## src/rtl/alu_rf_sequencer.sv

```systemverilog
// Multi-cycle ALU sequencer: reads two operands from a 4x4 register file, executes one
// operation and writes the result back, one instruction per five cycles.
module alu_rf_sequencer #(
  parameter int unsigned DATA_W = 4,
  parameter int unsigned ADDR_W = 2
) (
  input  logic              clk,
  input  logic              reset,
  input  logic              instr_valid,
  output logic              instr_ready,
  input  logic [2:0]        opcode,
  input  logic [ADDR_W-1:0] rd_dst,
  input  logic [ADDR_W-1:0] rs1,
  input  logic [ADDR_W-1:0] rs2,
  input  logic [DATA_W-1:0] imm,
  output logic [ADDR_W-1:0] rf_rd1,
  output logic [ADDR_W-1:0] rf_rd2,
  input  logic [DATA_W-1:0] rf_data1,
  input  logic [DATA_W-1:0] rf_data2,
  output logic [ADDR_W-1:0] rf_wr,
  output logic              rf_write_enable,
  output logic [DATA_W-1:0] rf_data_in,
  output logic [DATA_W-1:0] result,
  output logic              carry,
  output logic              zero,
  output logic              busy,
  output logic              done
);

  typedef enum logic [2:0] {StIdle, StRead, StExec, StWrite, StDone} state_e;
  typedef enum logic [2:0] {
    OpAdd, OpSub, OpAnd, OpOr, OpXor, OpNot, OpShl, OpLdi
  } opcode_e;

  state_e              state_q, state_d;
  opcode_e             op_q;
  logic [ADDR_W-1:0]   rd_q, rs1_q, rs2_q;
  logic [DATA_W-1:0]   imm_q, a_q, b_q;
  logic [DATA_W-1:0]   result_q, alu_res;
  logic                carry_q, zero_q, alu_c;
  logic [DATA_W:0]     sum;
  logic                accept;

  assign accept = (state_q == StIdle) && instr_valid;

  always_comb begin
    state_d = state_q;
    unique case (state_q)
      StIdle:  if (instr_valid) state_d = StRead;
      StRead:  state_d = StExec;
      StExec:  state_d = StWrite;
      StWrite: state_d = StDone;
      StDone:  state_d = StIdle;
      default: state_d = StIdle;
    endcase
  end

  always_comb begin
    alu_res = '0;
    alu_c   = 1'b0;
    sum     = '0;
    unique case (op_q)
      OpAdd: begin
        sum     = {1'b0, a_q} + {1'b0, b_q};
        alu_res = sum[DATA_W-1:0];
        alu_c   = sum[DATA_W];
      end
      OpSub: begin
        alu_res = a_q - b_q;
        alu_c   = a_q < b_q;
      end
      OpAnd: alu_res = a_q & b_q;
      OpOr:  alu_res = a_q | b_q;
      OpXor: alu_res = a_q ^ b_q;
      OpNot: alu_res = ~a_q;
      OpShl: begin
        alu_res = {a_q[DATA_W-2:0], 1'b0};
        alu_c   = a_q[DATA_W-1];
      end
      OpLdi: alu_res = imm_q;
      default: alu_res = '0;
    endcase
  end

  always_ff @(posedge clk or negedge reset) begin
    if (!reset) begin
      state_q  <= StIdle;
      op_q     <= OpAdd;
      rd_q     <= '0;
      rs1_q    <= '0;
      rs2_q    <= '0;
      imm_q    <= '0;
      a_q      <= '0;
      b_q      <= '0;
      result_q <= '0;
      carry_q  <= 1'b0;
      zero_q   <= 1'b0;
    end else begin
      state_q <= state_d;
      if (accept) begin
        op_q  <= opcode_e'(opcode);
        rd_q  <= rd_dst;
        rs1_q <= rs1;
        rs2_q <= rs2;
        imm_q <= imm;
      end
      if (state_q == StRead) begin
        a_q <= rf_data1;
        b_q <= rf_data2;
      end
      if (state_q == StExec) begin
        result_q <= alu_res;
        carry_q  <= alu_c;
        zero_q   <= (alu_res == '0);
      end
    end
  end

  // Ready is gated by reset directly so it reads 0 while reset is held.
  assign instr_ready     = reset && (state_q == StIdle);
  assign rf_rd1          = rs1_q;
  assign rf_rd2          = rs2_q;
  assign rf_write_enable = (state_q == StWrite);
  assign rf_wr           = rf_write_enable ? rd_q : '0;
  assign rf_data_in      = rf_write_enable ? result_q : '0;
  assign result          = result_q;
  assign carry           = carry_q;
  assign zero            = zero_q;
  assign busy            = (state_q != StIdle);
  assign done            = (state_q == StDone);

endmodule

```

## config.mk

```make
export PLATFORM = asap7
export DESIGN_NAME = alu_rf_sequencer
export DESIGN_NICKNAME = d
export VERILOG_FILES = /design/src/rtl/alu_rf_sequencer.sv
export SDC_FILE = /design/constraint.sdc
export NUM_CORES = 1
export LEC_CHECK = 0
export BUFFER_PORTS_ARGS = -buffer_cell BUFx2_ASAP7_75t_R
export CAP_MARGIN = 0
export CELL_PAD_IN_SITES_DETAIL_PLACEMENT = 0
export CELL_PAD_IN_SITES_GLOBAL_PLACEMENT = 2
export CORE_MARGIN = 1
export CORE_UTILIZATION = 39
export CORNER = BC
export CTS_CLUSTER_SIZE = 10
export DETAILED_ROUTE_END_ITERATION = 16
export GPL_TIMING_DRIVEN = 0
export PLACE_DENSITY_LB_ADDON = 0.1
export SETUP_SLACK_MARGIN = 15.0
export SYNTH_ARGS = -nofsm -noshare
export SYNTH_HDL_FRONTEND = slang
export SYNTH_SLANG_ARGS = --single-unit
```

## constraint.sdc

```tcl
# times in ps, capacitances in fF
create_clock -name clk -period 455 [get_ports clk]
set_input_delay 113.75 -clock clk [delete_from_list [all_inputs] [get_ports clk]]
set_output_delay 113.75 -clock clk [all_outputs]
set_load 10 [all_outputs]
```

Word level (Yosys, flattened, before mapping)
Index checks and enable logic that the tools add are counted.
Storage, ports and cells
  logic and storage cells: 42
  register bits: 30
  output and inout bits: 20
  input port bits: 24
Cells by class
  magnitude comparators: 1
  reduce and logical (&&, ||, !) cells: 6
  mux-type cells: 6
  add/subtract/negate cells: 2
  equality and inequality tests: 12
  bitwise logic cells: 4
Operators by type and width (number)
  case mux 4 bit (8 select lines): 1
  == test 3 bit (second input constant): 5
  == test 3 x 2 -> 1 bit (second input constant): 4
  case mux 3 bit (4 select lines): 1
  == test 3 x 1 -> 1 bit (second input constant): 2
  logical NOT 3 bit: 2
  adder 4 x 4 -> 5 bit: 1
  AND 4 bit: 1
  logical NOT 4 bit: 1
  less-than comparator 4 bit: 1
  2-to-1 mux 4 bit: 1
  inverter 4 bit: 1
  OR 4 bit: 1
  subtractor 4 bit: 1
  bitwise XOR 4 bit: 1
  2-to-1 mux 3 bit: 1
  case mux 1 bit (3 select lines): 1
  nonzero test 3 bit: 1
  logical AND 1 bit: 2
  2-to-1 mux 2 bit: 1
  != test 2 bit (second input constant): 1

Logic depth before layout (Yosys ltp)
Gate-level depths: netlist of run 1.
  depth after elaboration: 3
  mapped depth: 9
  gate-level depth less buffers: 9

Worst setup path after synthesis of run 1
Ideal clock, no wire load.
  kind: in2out
  start: input port reset
  end: output port instr_ready
  arrival: 140.1 ps
  required time: 341.2 ps
  path slack: 201.2 ps
  buffers on the path: 0
  cell stages on the path: 1
  cell sequence: AND2x2
On the way
  longest elaborated chain between the ends: 1
Ends and longest elaborated chain
  start: declaration: RTL line 8  | input logic reset,
  logical AND 1 bit: RTL line 120  | assign instr_ready = reset && (state_q == StIdle);
  end: declaration: RTL line 10  | output logic instr_ready,
No other way between the ends.

Final worst setup path of run 1
Ends and elaborated chain as after synthesis.

==> impl_results.md, run 1 <==
* Status: finished clean
* Max FO, Critical Path at 31
* HP Class: flop to flop
* Cts repair resizes at 0
* Fin crit share at 72.9%
* Fillers at 434
* Setup TNS at 0 ps
* Worst reg2reg path depth at 8
* First-pass GRT wire length at 905 µm
* Gate power share at 66.5%
* Sink Count at 30
* Fin Hold WS at 38.6 ps
* Final nets at between 300 and 400
* Sequential share of power at between 20% and 30%
* Ports at 44
* Sw frac at between 40% and 50%
* Max Buffers Root-to-Sink at 2
* 1st-iter DRT viols at 62
* Slew Limit Fails at 0
* WS Path Type: input pin to output pin
* GRT Total Usage at approximately 6.5%
* Fin util at around 50%
* Commonest cells in the netlist: DFFASRHQNx1 (30), NOR2x1 (30), INVx1 (27), AO21x1 (26), AND3x1 (9)
* Antenna-violating nets left at 0
* Vias per Instance at 5.78
* Pwr Density at 25400 nW/µm²
* Die area at approximately 110 µm²
* Fmax at around 3000 MHz
* Core footprint at 70.5 µm²
* Power, Total at 893 µW
* Drt first pass iters at 3
* DR vias at 2024
* Post-synthesis area per instance at 0.135 µm²
* Worst Hold Path Cells at 1
* Antenna diodes at 0
* M3 wire len at 268 µm
* Hold endpoint: carry
* Hold bufs inserted after CTS at 0
* Syn-to-layout area delta at 25.2%
* Final worst path period need at 332 ps
* Synth area leader: DFFASRHQNx1
* CP required at between 300 and 400 ps
* CTS buffer count at 5
* Hold_sp: carry
* WL per Instance at 1.58 µm
* RSZ-0062 raised after global routing: no
* Initial core utilization at 39.8%
* Die Y at 10.5 µm
* Final Wtd Congestion at 0.565
* Ranking of synthesized cells by area: DFFASRHQNx1 (41%), NOR2x1 (9.4%), AO21x1 (8.1%), INVx1 (4.2%), XNOR2x2 (2.9%)
* CTS clk-pin slew, worst paths at 20 ps
* DRT M2 WL at between 200 and 250 µm
* Clock skew at 3.00 ps
* Max cap viols at 0
* Worst Setup End Kind: output pin
* Worst vdd ir at 3870 µV
* Clock share of power at 8.5%
* Post-synthesis sequential area ratio at approximately two fifths
* Number of global-route vias before repair at just under 2k
* Htree depth at 2
* Worst r2r src: b_q[0]
* Number of synthesized register bits at 30
* Largest net degree at the start of global routing at 32
* Max_slew headroom at 66.2%
* Synth warn at 1
* Sw power at 417 µW
* Main synth FF type: DFFASRHQNx1
* WP data arrival at 218 ps
* Leakage at 17.8 nW
* Number of core rows at 31
* Share of layout cells above drive strength 1 at 35.4%
* Finished Layout Cells at 350
* Worst-Skew Late Latency at 37 ps
* Setup bufs post-CTS at 0
* Cells after Synth at roughly 210
* RR Endpoint: zero
* Startpoint types: input pin
* Final setup fails at 0
* Top cell type's share of synthesized area at 40.5%
* Root buffer cell: BUFx2
* Distinct cells, synth at 34
* Tightest Pin Transition at 108 ps
* CTS tree: done
* Internal at 476 µW
* Die W at roughly 10 µm
* Final hold violations at 0
* R2R setup slack at 215 ps
* Ys async rst share at 100%
* M4 routed WL at a little over 40 µm
* Drt total wl at 554 µm
* Post-Synthesis Cell Area at 28.1 µm²
* DP HPWL at 419 µm
* Buffers on Ports at 43
* Placed Instances at 342
* Drt drc at 0
* Grt ovf at 0
## cell type report
type / instances / area [µm²] / share of cell area (%)
well taps: 62 / 1.81 / 5.15
tie cells: 30 / 1.31 / 3.74
multi-input cells: 135 / 14.0 / 39.8
plain buffers: 13 / 1.24 / 3.53
clock buffers: 8 / 0.846 / 2.41
inverters: 29 / 1.41 / 4.03
flip-flops and latches: 30 / 11.4 / 32.4
repair buffers: 43 / 3.13 / 8.93
## critical path: stages
cell	delay [ps]
BUFx2	39
AND2x2	32
BUFx2	25
## cells in the final DEF, fill, tap and decap left out, drive strengths merged
master     count
AND3           9
AOI21          3
BUF           64
AO32           2
AOI211         2
AOI22          1
DFFASRHQN     30
OR2            5
TIEHI         30
OA21           5
AO21          26
OA211          5
FA             3
NOR2          31
AND5           2
OAI21          1
OA222          2
OAI22          1
INV           29
XNOR2          6
NAND2          8
OR3           12
MAJ            3
OA33           1
AND2           5
OR4            2
## power by group through the flow
stage	clock [mW]	combinational (mW)	sequential, mW
finish	0.0762	0.594	0.223
global route	0.0817	0.618	0.228
CTS	0.0780	0.597	0.224
detailed placement	0	0.596	0.227
global placement	0	0.594	0.227
floorplan	0	0.523	0.221
## how the worst max path moves through the flow
stage	startpoint	to	slack, ps	cells after the start
after floorplan	reset	instr_ready	201	1
after global placement	reset	instr_ready	121	3
after detailed placement	reset	instr_ready	121	3
after CTS	reset	instr_ready	121	3
after global routing	reset	instr_ready	116	3
final	reset	instr_ready	123	3
## cells by family (layout without fill, tap and decap cells)
kind of cell | count (synthesis) | in the layout | synth area share, %
adders and majority gates | 6 | 6 | 3.59
buffers and inverters | 42 | 93 | 9.46
DFF | 30 | 30 | 40.5
other | 1 | 30 | 0.156
xor gates and xnor gates | 6 | 6 | 3.48
AOI/OAI and AO/OA | 49 | 49 | 18.6
and+or+nand+nor | 74 | 74 | 24.2
## per-stage QoR
step / setup slack [ps] / instance area, µm²
final: 123 / 35.1
after global routing: 116 / 35.1
after CTS: 121 / 35.1
after detailed placement: 121 / 34.3
after global placement: 121 / 34.3
after floorplan: 201 / 29.3
## per-layer routing
| layer | track usage (%) | up-vias | part of all wire [%] |
|---|---|---|---|
| M2 | 14.3 | 1103 | 40 |
| M4 | 2.57 | 26 | 7.4 |
| M1 | - | 806 | - |
| M5 | 2.18 | 0 | 3.6 |
| M3 | 12.7 | 89 | 48 |
| M7 | 0 | - | 0 |
| M6 | 0 | 0 | 0 |
## state kept, by name, summed over array words and instances (netlist names)
signal,cells
a_q,4
b_q,4
carry,1
imm_q,4
op_q,3
rd_q,2
result,4
rf_rd1,2
rf_rd2,2
state_q,3
zero,1
Power figures use the tool's default switching activity.
==> inputs of run 2 (changes only) <==
- CORE_UTILIZATION: 39 -> 32
- clock period: 455 -> 300 ps (I/O delays scaled with it)
==> run 2 against run 1 <==
Compared with the run above:
- sequential cell count is the same
- register-to-register slack lost 150 ps
- final cell count grew 1.7%
- total power grew 52%
- sequential share of layout area shrank 0.16 points
- die area grew 18%
- setup slack lost 87 ps
- critical path type is now flop to output pin
- first-iteration DRC count grew 9.7%
- highest routed layer unchanged
==> impl_results.md, run 2 (same netlist as run 1, synthesis figures left out) <==
* 1st-iter DRT viols at 68 (+9.7%)
* WS Path Type: flop to output pin
* Htree depth at 2 (unchanged)
* WL per Instance at 1.63 µm (+3.1%)
* CTS clk-pin slew, worst paths at 22 ps (+2 ps)
* HP Class: flop to flop
* DP Area at 34.4 µm² (+0.51%)
* Cts repair resizes at 0 (unchanged)
* CTS tree: done
* Antenna diodes at 0 (unchanged)
* Root buffer cell: BUFx2
* Leading cell type in the layout, fill and taps excluded: BUFx2
* Fin area at 35.3 µm² (+0.50%)
* Fin util at 41.4% (-8.4 points)
* Sink Count at 30 (unchanged)
* Die area at 129 µm² (+18%)
* Startpoint types: flop
* Clock share of power at 8.6% (about the same)
* Syn-to-layout area delta at 25.8%
* Fin Hold WS at 38.9 ps (+0.282 ps)
* Sequential share of power at 24.9% (about the same)
* Worst setup margin at 35.9 ps (-87.3 ps)
* Final hold violations at 0 (unchanged)
* Fmax at 3790 MHz
* Final Wtd Congestion at 0.547 (-3.2%)
* First-pass GRT wire length at 935 µm (+3.3%)
* Clock skew at 3.13 ps (+0.126 ps)
* Setup bufs post-CTS at 0 (unchanged)
* Leakage at 17.8 nW (unchanged)
* Final setup fails at 0 (unchanged)
* Die Y at 11.4 µm (+8.4%)
* CTS buffer count at 5 (unchanged)
* Setup TNS at 0 ps (unchanged)
* Vias per Instance at 5.69 (-1.6%)
* Max cap viols at 0 (unchanged)
* CP required at 225 ps (-116 ps)
* WP data arrival at 189 ps (-29 ps)
* DR vias at 2025 (+0.049%)
* Commonest non-fill, non-tap cells in the layout: BUFx2 (54), NOR2x1 (30), DFFASRHQNx1 (30), TIEHIx1 (30), INVx1 (27)
* RSZ-0062 raised after global routing: no
* Status: finished clean
* Hold bufs inserted after CTS at 0 (unchanged)
* Pre-CTS WS at 42.4 ps (-78.7 ps)
* GRT Total Usage at 5.88% (-0.58 points)
* Ports at 44 (unchanged)
* Buffers on Ports at 43 (unchanged)
* Internal at 721 µW (+52%)
* Fillers at 506 (+17%)
* R2R setup slack at 62 ps (-154 ps)
* Grt ovf at 0 (unchanged)
* Die W at 11.4 µm (+8.4%)
* Max FO, Critical Path at 8 (-74%)
* Power, Total at 1.36 mW (+52%)
* Number of core rows at 34 (+9.7%)
* Slew Limit Fails at 0 (unchanged)
* Max Buffers Root-to-Sink at 2 (unchanged)
* Max_slew headroom at 68.5% (+2.3 points)
* Final nets at 314 (unchanged)
* Sw frac at 46.8% (+0.053 points)
* Tightest Pin Transition at 101 ps (-7.40 ps)
* Core footprint at 85.3 µm² (+21%)
* Worst vdd ir at 8320 µV (+120%)
* Pwr Density at 38400 nW/µm² (+51%)
* Placed Instances at 348 (+1.8%)
* Fin crit share at about 88%
* Share of layout cells above drive strength 1 at 35.4% (unchanged)
* Initial core utilization at 32.9% (-6.9 points)
* Sw power at 635 µW (+52%)
* Worst-Skew Late Latency at 37 ps (about the same)
* Largest net degree at the start of global routing at 32 (unchanged)
* Gate power share at 66.5% (about the same)
* Drt total wl at 581 µm (+4.9%)
* DP HPWL at 437 µm (+4.2%)
* Antenna-violating nets left at 0 (unchanged)
* Final worst path period need at between 200 and 300 ps
* Drt first pass iters at 3 (unchanged)
* Number of global-route vias before repair at 1905 (-0.99%)
* Worst Setup End Kind: output pin
* Drt drc at 0 (unchanged)
* Finished Layout Cells at 356 (+1.7%)
-- run 2: routing by layer --
layer  track usage, %  vias to the layer above  wire (µm)
M7                  0                        -          0
M1                  -                      807          -
M5               1.95                        0         20
M3               11.5                       95        279
M2               13.2                     1098        234
M6                  0                        0          0
M4               2.11                       25         47
-- run 2: area by class of cell --
type / instances / area (µm²) / area share, %
clock buffers: 8 / 0.846 / 2.40
plain buffers: 13 / 1.24 / 3.51
tie cells: 30 / 1.31 / 3.72
well taps: 68 / 1.98 / 5.62
flip-flops and latches: 30 / 11.4 / 32.2
repair buffers: 43 / 3.13 / 8.88
multi-input cells: 135 / 14.0 / 39.6
inverters: 29 / 1.41 / 4.01
-- run 2: critical path, cell delays in order, from the launching register on --
cell	delay, ps
DFFASRHQNx1	53
INVx1	14
OR3x1	22
BUFx2	24
NOR2x1	10
BUFx2	27
-- run 2: power groups by stage --
stage	Sequential [mW]	Combinational, mW	Clock [mW]
global route	0.345	0.944	0.124
global placement	0.344	0.906	0
detailed placement	0.344	0.907	0
CTS	0.339	0.908	0.120
finish	0.338	0.901	0.117
floorplan	0.334	0.793	0
-- run 2: final timing paths --
check,start,endpoint,cells past startpoint
worst max-delay path,state_q[2],rf_wr[1],5
worst min-delay path,carry,carry,1
worst max register to register,b_q[1],zero,5
worst min register to register,carry,carry,1
max in group asynchronous,reset,op_q[1],1
min in group asynchronous,reset,a_q[2],1
==> inputs of run 3 (changes only) <==
- RECOVER_POWER: unset -> 25
- REMOVE_ABC_BUFFERS: unset -> 1
==> run 3 against run 2 <==
Compared with the run above:
- sequential power up 17%
- total power is 3.3% lower
- register-to-register slack got worse by 15 ps
- critical path depth is 1 lower
- die area did not move
- count of clock-buffer cells in the layout decreased by 1
- setup slack got worse by 0.60 ps
- clock power about the same
- fmax shrank 0.23%
- final cell count decreased by 3.7%
- non-clock buffer count down 13
- via count fell by 3.3%
==> impl_results.md, run 3 (same netlist as run 1, synthesis figures left out) <==
* First-pass GRT wire length at 874 µm (-6.5%)
* WL per Instance at 1.57 µm (-3.5%)
* Slew Limit Fails at 0 (unchanged)
* Fin util at 39.9% (-1.4 points)
* Clock skew at 2.85 ps (-0.274 ps)
* Drt drc at 0 (unchanged)
* Max FO, Critical Path at 8 (unchanged)
* Area occupied by multi-input gates at 14.0 µm² (unchanged)
* Fin crit share at 88.2% (+0.20 points)
* Die Y at 11.4 µm (unchanged)
* Worst Setup End Kind: output pin
* Setup TNS at 0 ps (unchanged)
* CTS tree: done
* Commonest non-fill, non-tap cells in the layout: BUFx2 (48), NOR2x1 (30), DFFASRHQNx1 (30), TIEHIx1 (30), INVx1 (27)
* Leakage at 16.7 nW (-6.1%)
* Root buffer cell: BUFx2
* Grt ovf at 0 (unchanged)
* Fmax at 3780 MHz (-0.23%)
* WS Path Type: flop to output pin
* RSZ-0062 raised after global routing: no
* Antenna-violating nets left at 0 (unchanged)
* R2R setup slack at 47 ps (-15 ps)
* Final hold violations at 0 (unchanged)
* Setup bufs post-CTS at 0 (unchanged)
* DRT M2 WL at 218 µm (-6.8%)
* M4 routed WL at 47 µm (unchanged)
* Final nets at 301 (-4.1%)
* Number of core rows at 34 (unchanged)
* Antenna diodes at 0 (unchanged)
* Drt total wl at 540 µm (-7.1%)
* Max Buffers Root-to-Sink at 2 (unchanged)
* DP HPWL at 397 µm (-9.2%)
* CP required at 225 ps (about the same)
* Final Wtd Congestion at 0.559 (+2.2%)
* Share of layout cells above drive strength 1 at 32.4% (-3.1 points)
* Hold bufs inserted after CTS at 0 (unchanged)
* Core footprint at 85.3 µm² (unchanged)
* CTS buffer count at 5 (unchanged)
* Tightest Pin Transition at 130 ps (+28.9 ps)
* Ports at 44 (unchanged)
* Initial core utilization at 32.9% (unchanged)
* M3 wire len at 251 µm (-10%)
* Worst-Skew Late Latency at 38 ps (about the same)
* Status: finished clean
* Worst vdd ir at 7160 µV (-14%)
* WP data arrival at 190 ps (about the same)
* Sink Count at 30 (unchanged)
* Max cap viols at 0 (unchanged)
* Die area at 129 µm² (unchanged)
* Cts repair resizes at 0 (unchanged)
* Worst Hold Path Cells at 1 (unchanged)
* Final setup fails at 0 (unchanged)
* FF+latch area at 11.4 µm² (unchanged)
* Startpoint types: flop
* Syn-to-layout area delta at 21.4%
* Max_slew headroom at 59.5% (-9.0 points)
* DR vias at 1958 (-3.3%)
* Largest net degree at the start of global routing at 32 (unchanged)
* Drt first pass iters at 2 (-1)
* HP Class: flop to flop
* 1st-iter DRT viols at 52 (-24%)
* Pwr Density at 38500 nW/µm² (+0.20%)
* GRT Total Usage at 5.38% (-0.50 points)
* Fillers at 495 (-2.2%)
* Final worst path period need at 265 ps (+0.600 ps)
* Leading cell type in the layout, fill and taps excluded: BUFx2
* CTS clk-pin slew, worst paths at 22 ps (about the same)
* Buffers on Ports at 43 (unchanged)
* Number of global-route vias before repair at 1887 (-0.94%)
* Htree depth at 2 (unchanged)
* Worst reg2reg path depth at 6 (+1)
* Die W at 11.4 µm (unchanged)
* Vias per Instance at 5.71 (+0.36%)
-- run 3: worst paths after layout --
| check | startpoint | end |
|---|---|---|
| worst max-delay path | state_q[2] | rf_wr[1] |
| worst min-delay path | carry | carry |
| worst max register to register | op_q[2] | zero |
| worst min register to register | carry | carry |
| max in group asynchronous | reset | rd_q[0] |
| min in group asynchronous | reset | rf_rd1[1] |
-- run 3: layer usage --
layer	vias to the layer above	share of wire, %	track usage, %
M1	780	-	-
M2	1066	40	11.9
M3	85	46	10.3
M4	27	8.7	2.27
M5	0	4.3	2.05
M6	0	0	0
M7	-	0	0
-- run 3: layout make-up --
cell class                      count  area share [%]
Tie cell                           30            3.85
Tap cell                           68            5.82
Timing Repair Buffer               43            9.20
Clock inverter                      1           0.257
Clock buffer                        7            2.27
Multi-Input combinational cell    135            41.1
Sequential cell                    30            33.4
Inverter                           29            4.15
-- run 3: worst max-delay path, cell delays in order, from the launching register on --
cell and delay, ps:
DFFASRHQNx1 53, INVx1 14, OR3x1 43, NOR2x1 12, BUFx2 28
-- run 3: power breakdown --
part / leakage [nW] / internal [mW] / switching (mW)
registers: 3.45 / 0.258 / 0.139
logic: 12.6 / 0.369 / 0.426
clock network: 0.663 / 0.0618 / 0.0566
total: 16.7 / 0.689 / 0.622
-- run 3: stage by stage --
stage	instances	worst slack [ps]	hold WS [ps]	total power [mW]	instance area, µm²
2_1_floorplan	224	71.7	37.1	1.08	28.1
3_3_place_gp	335	42.2	39.3	1.20	33.2
3_5_place_dp	335	42.1	38.8	1.21	33.2
4_1_cts	343	31.6	38.9	1.32	34.1
5_1_grt	343	24.5	40.2	1.36	34.1
6_report	343	35.3	39.2	1.31	34.1
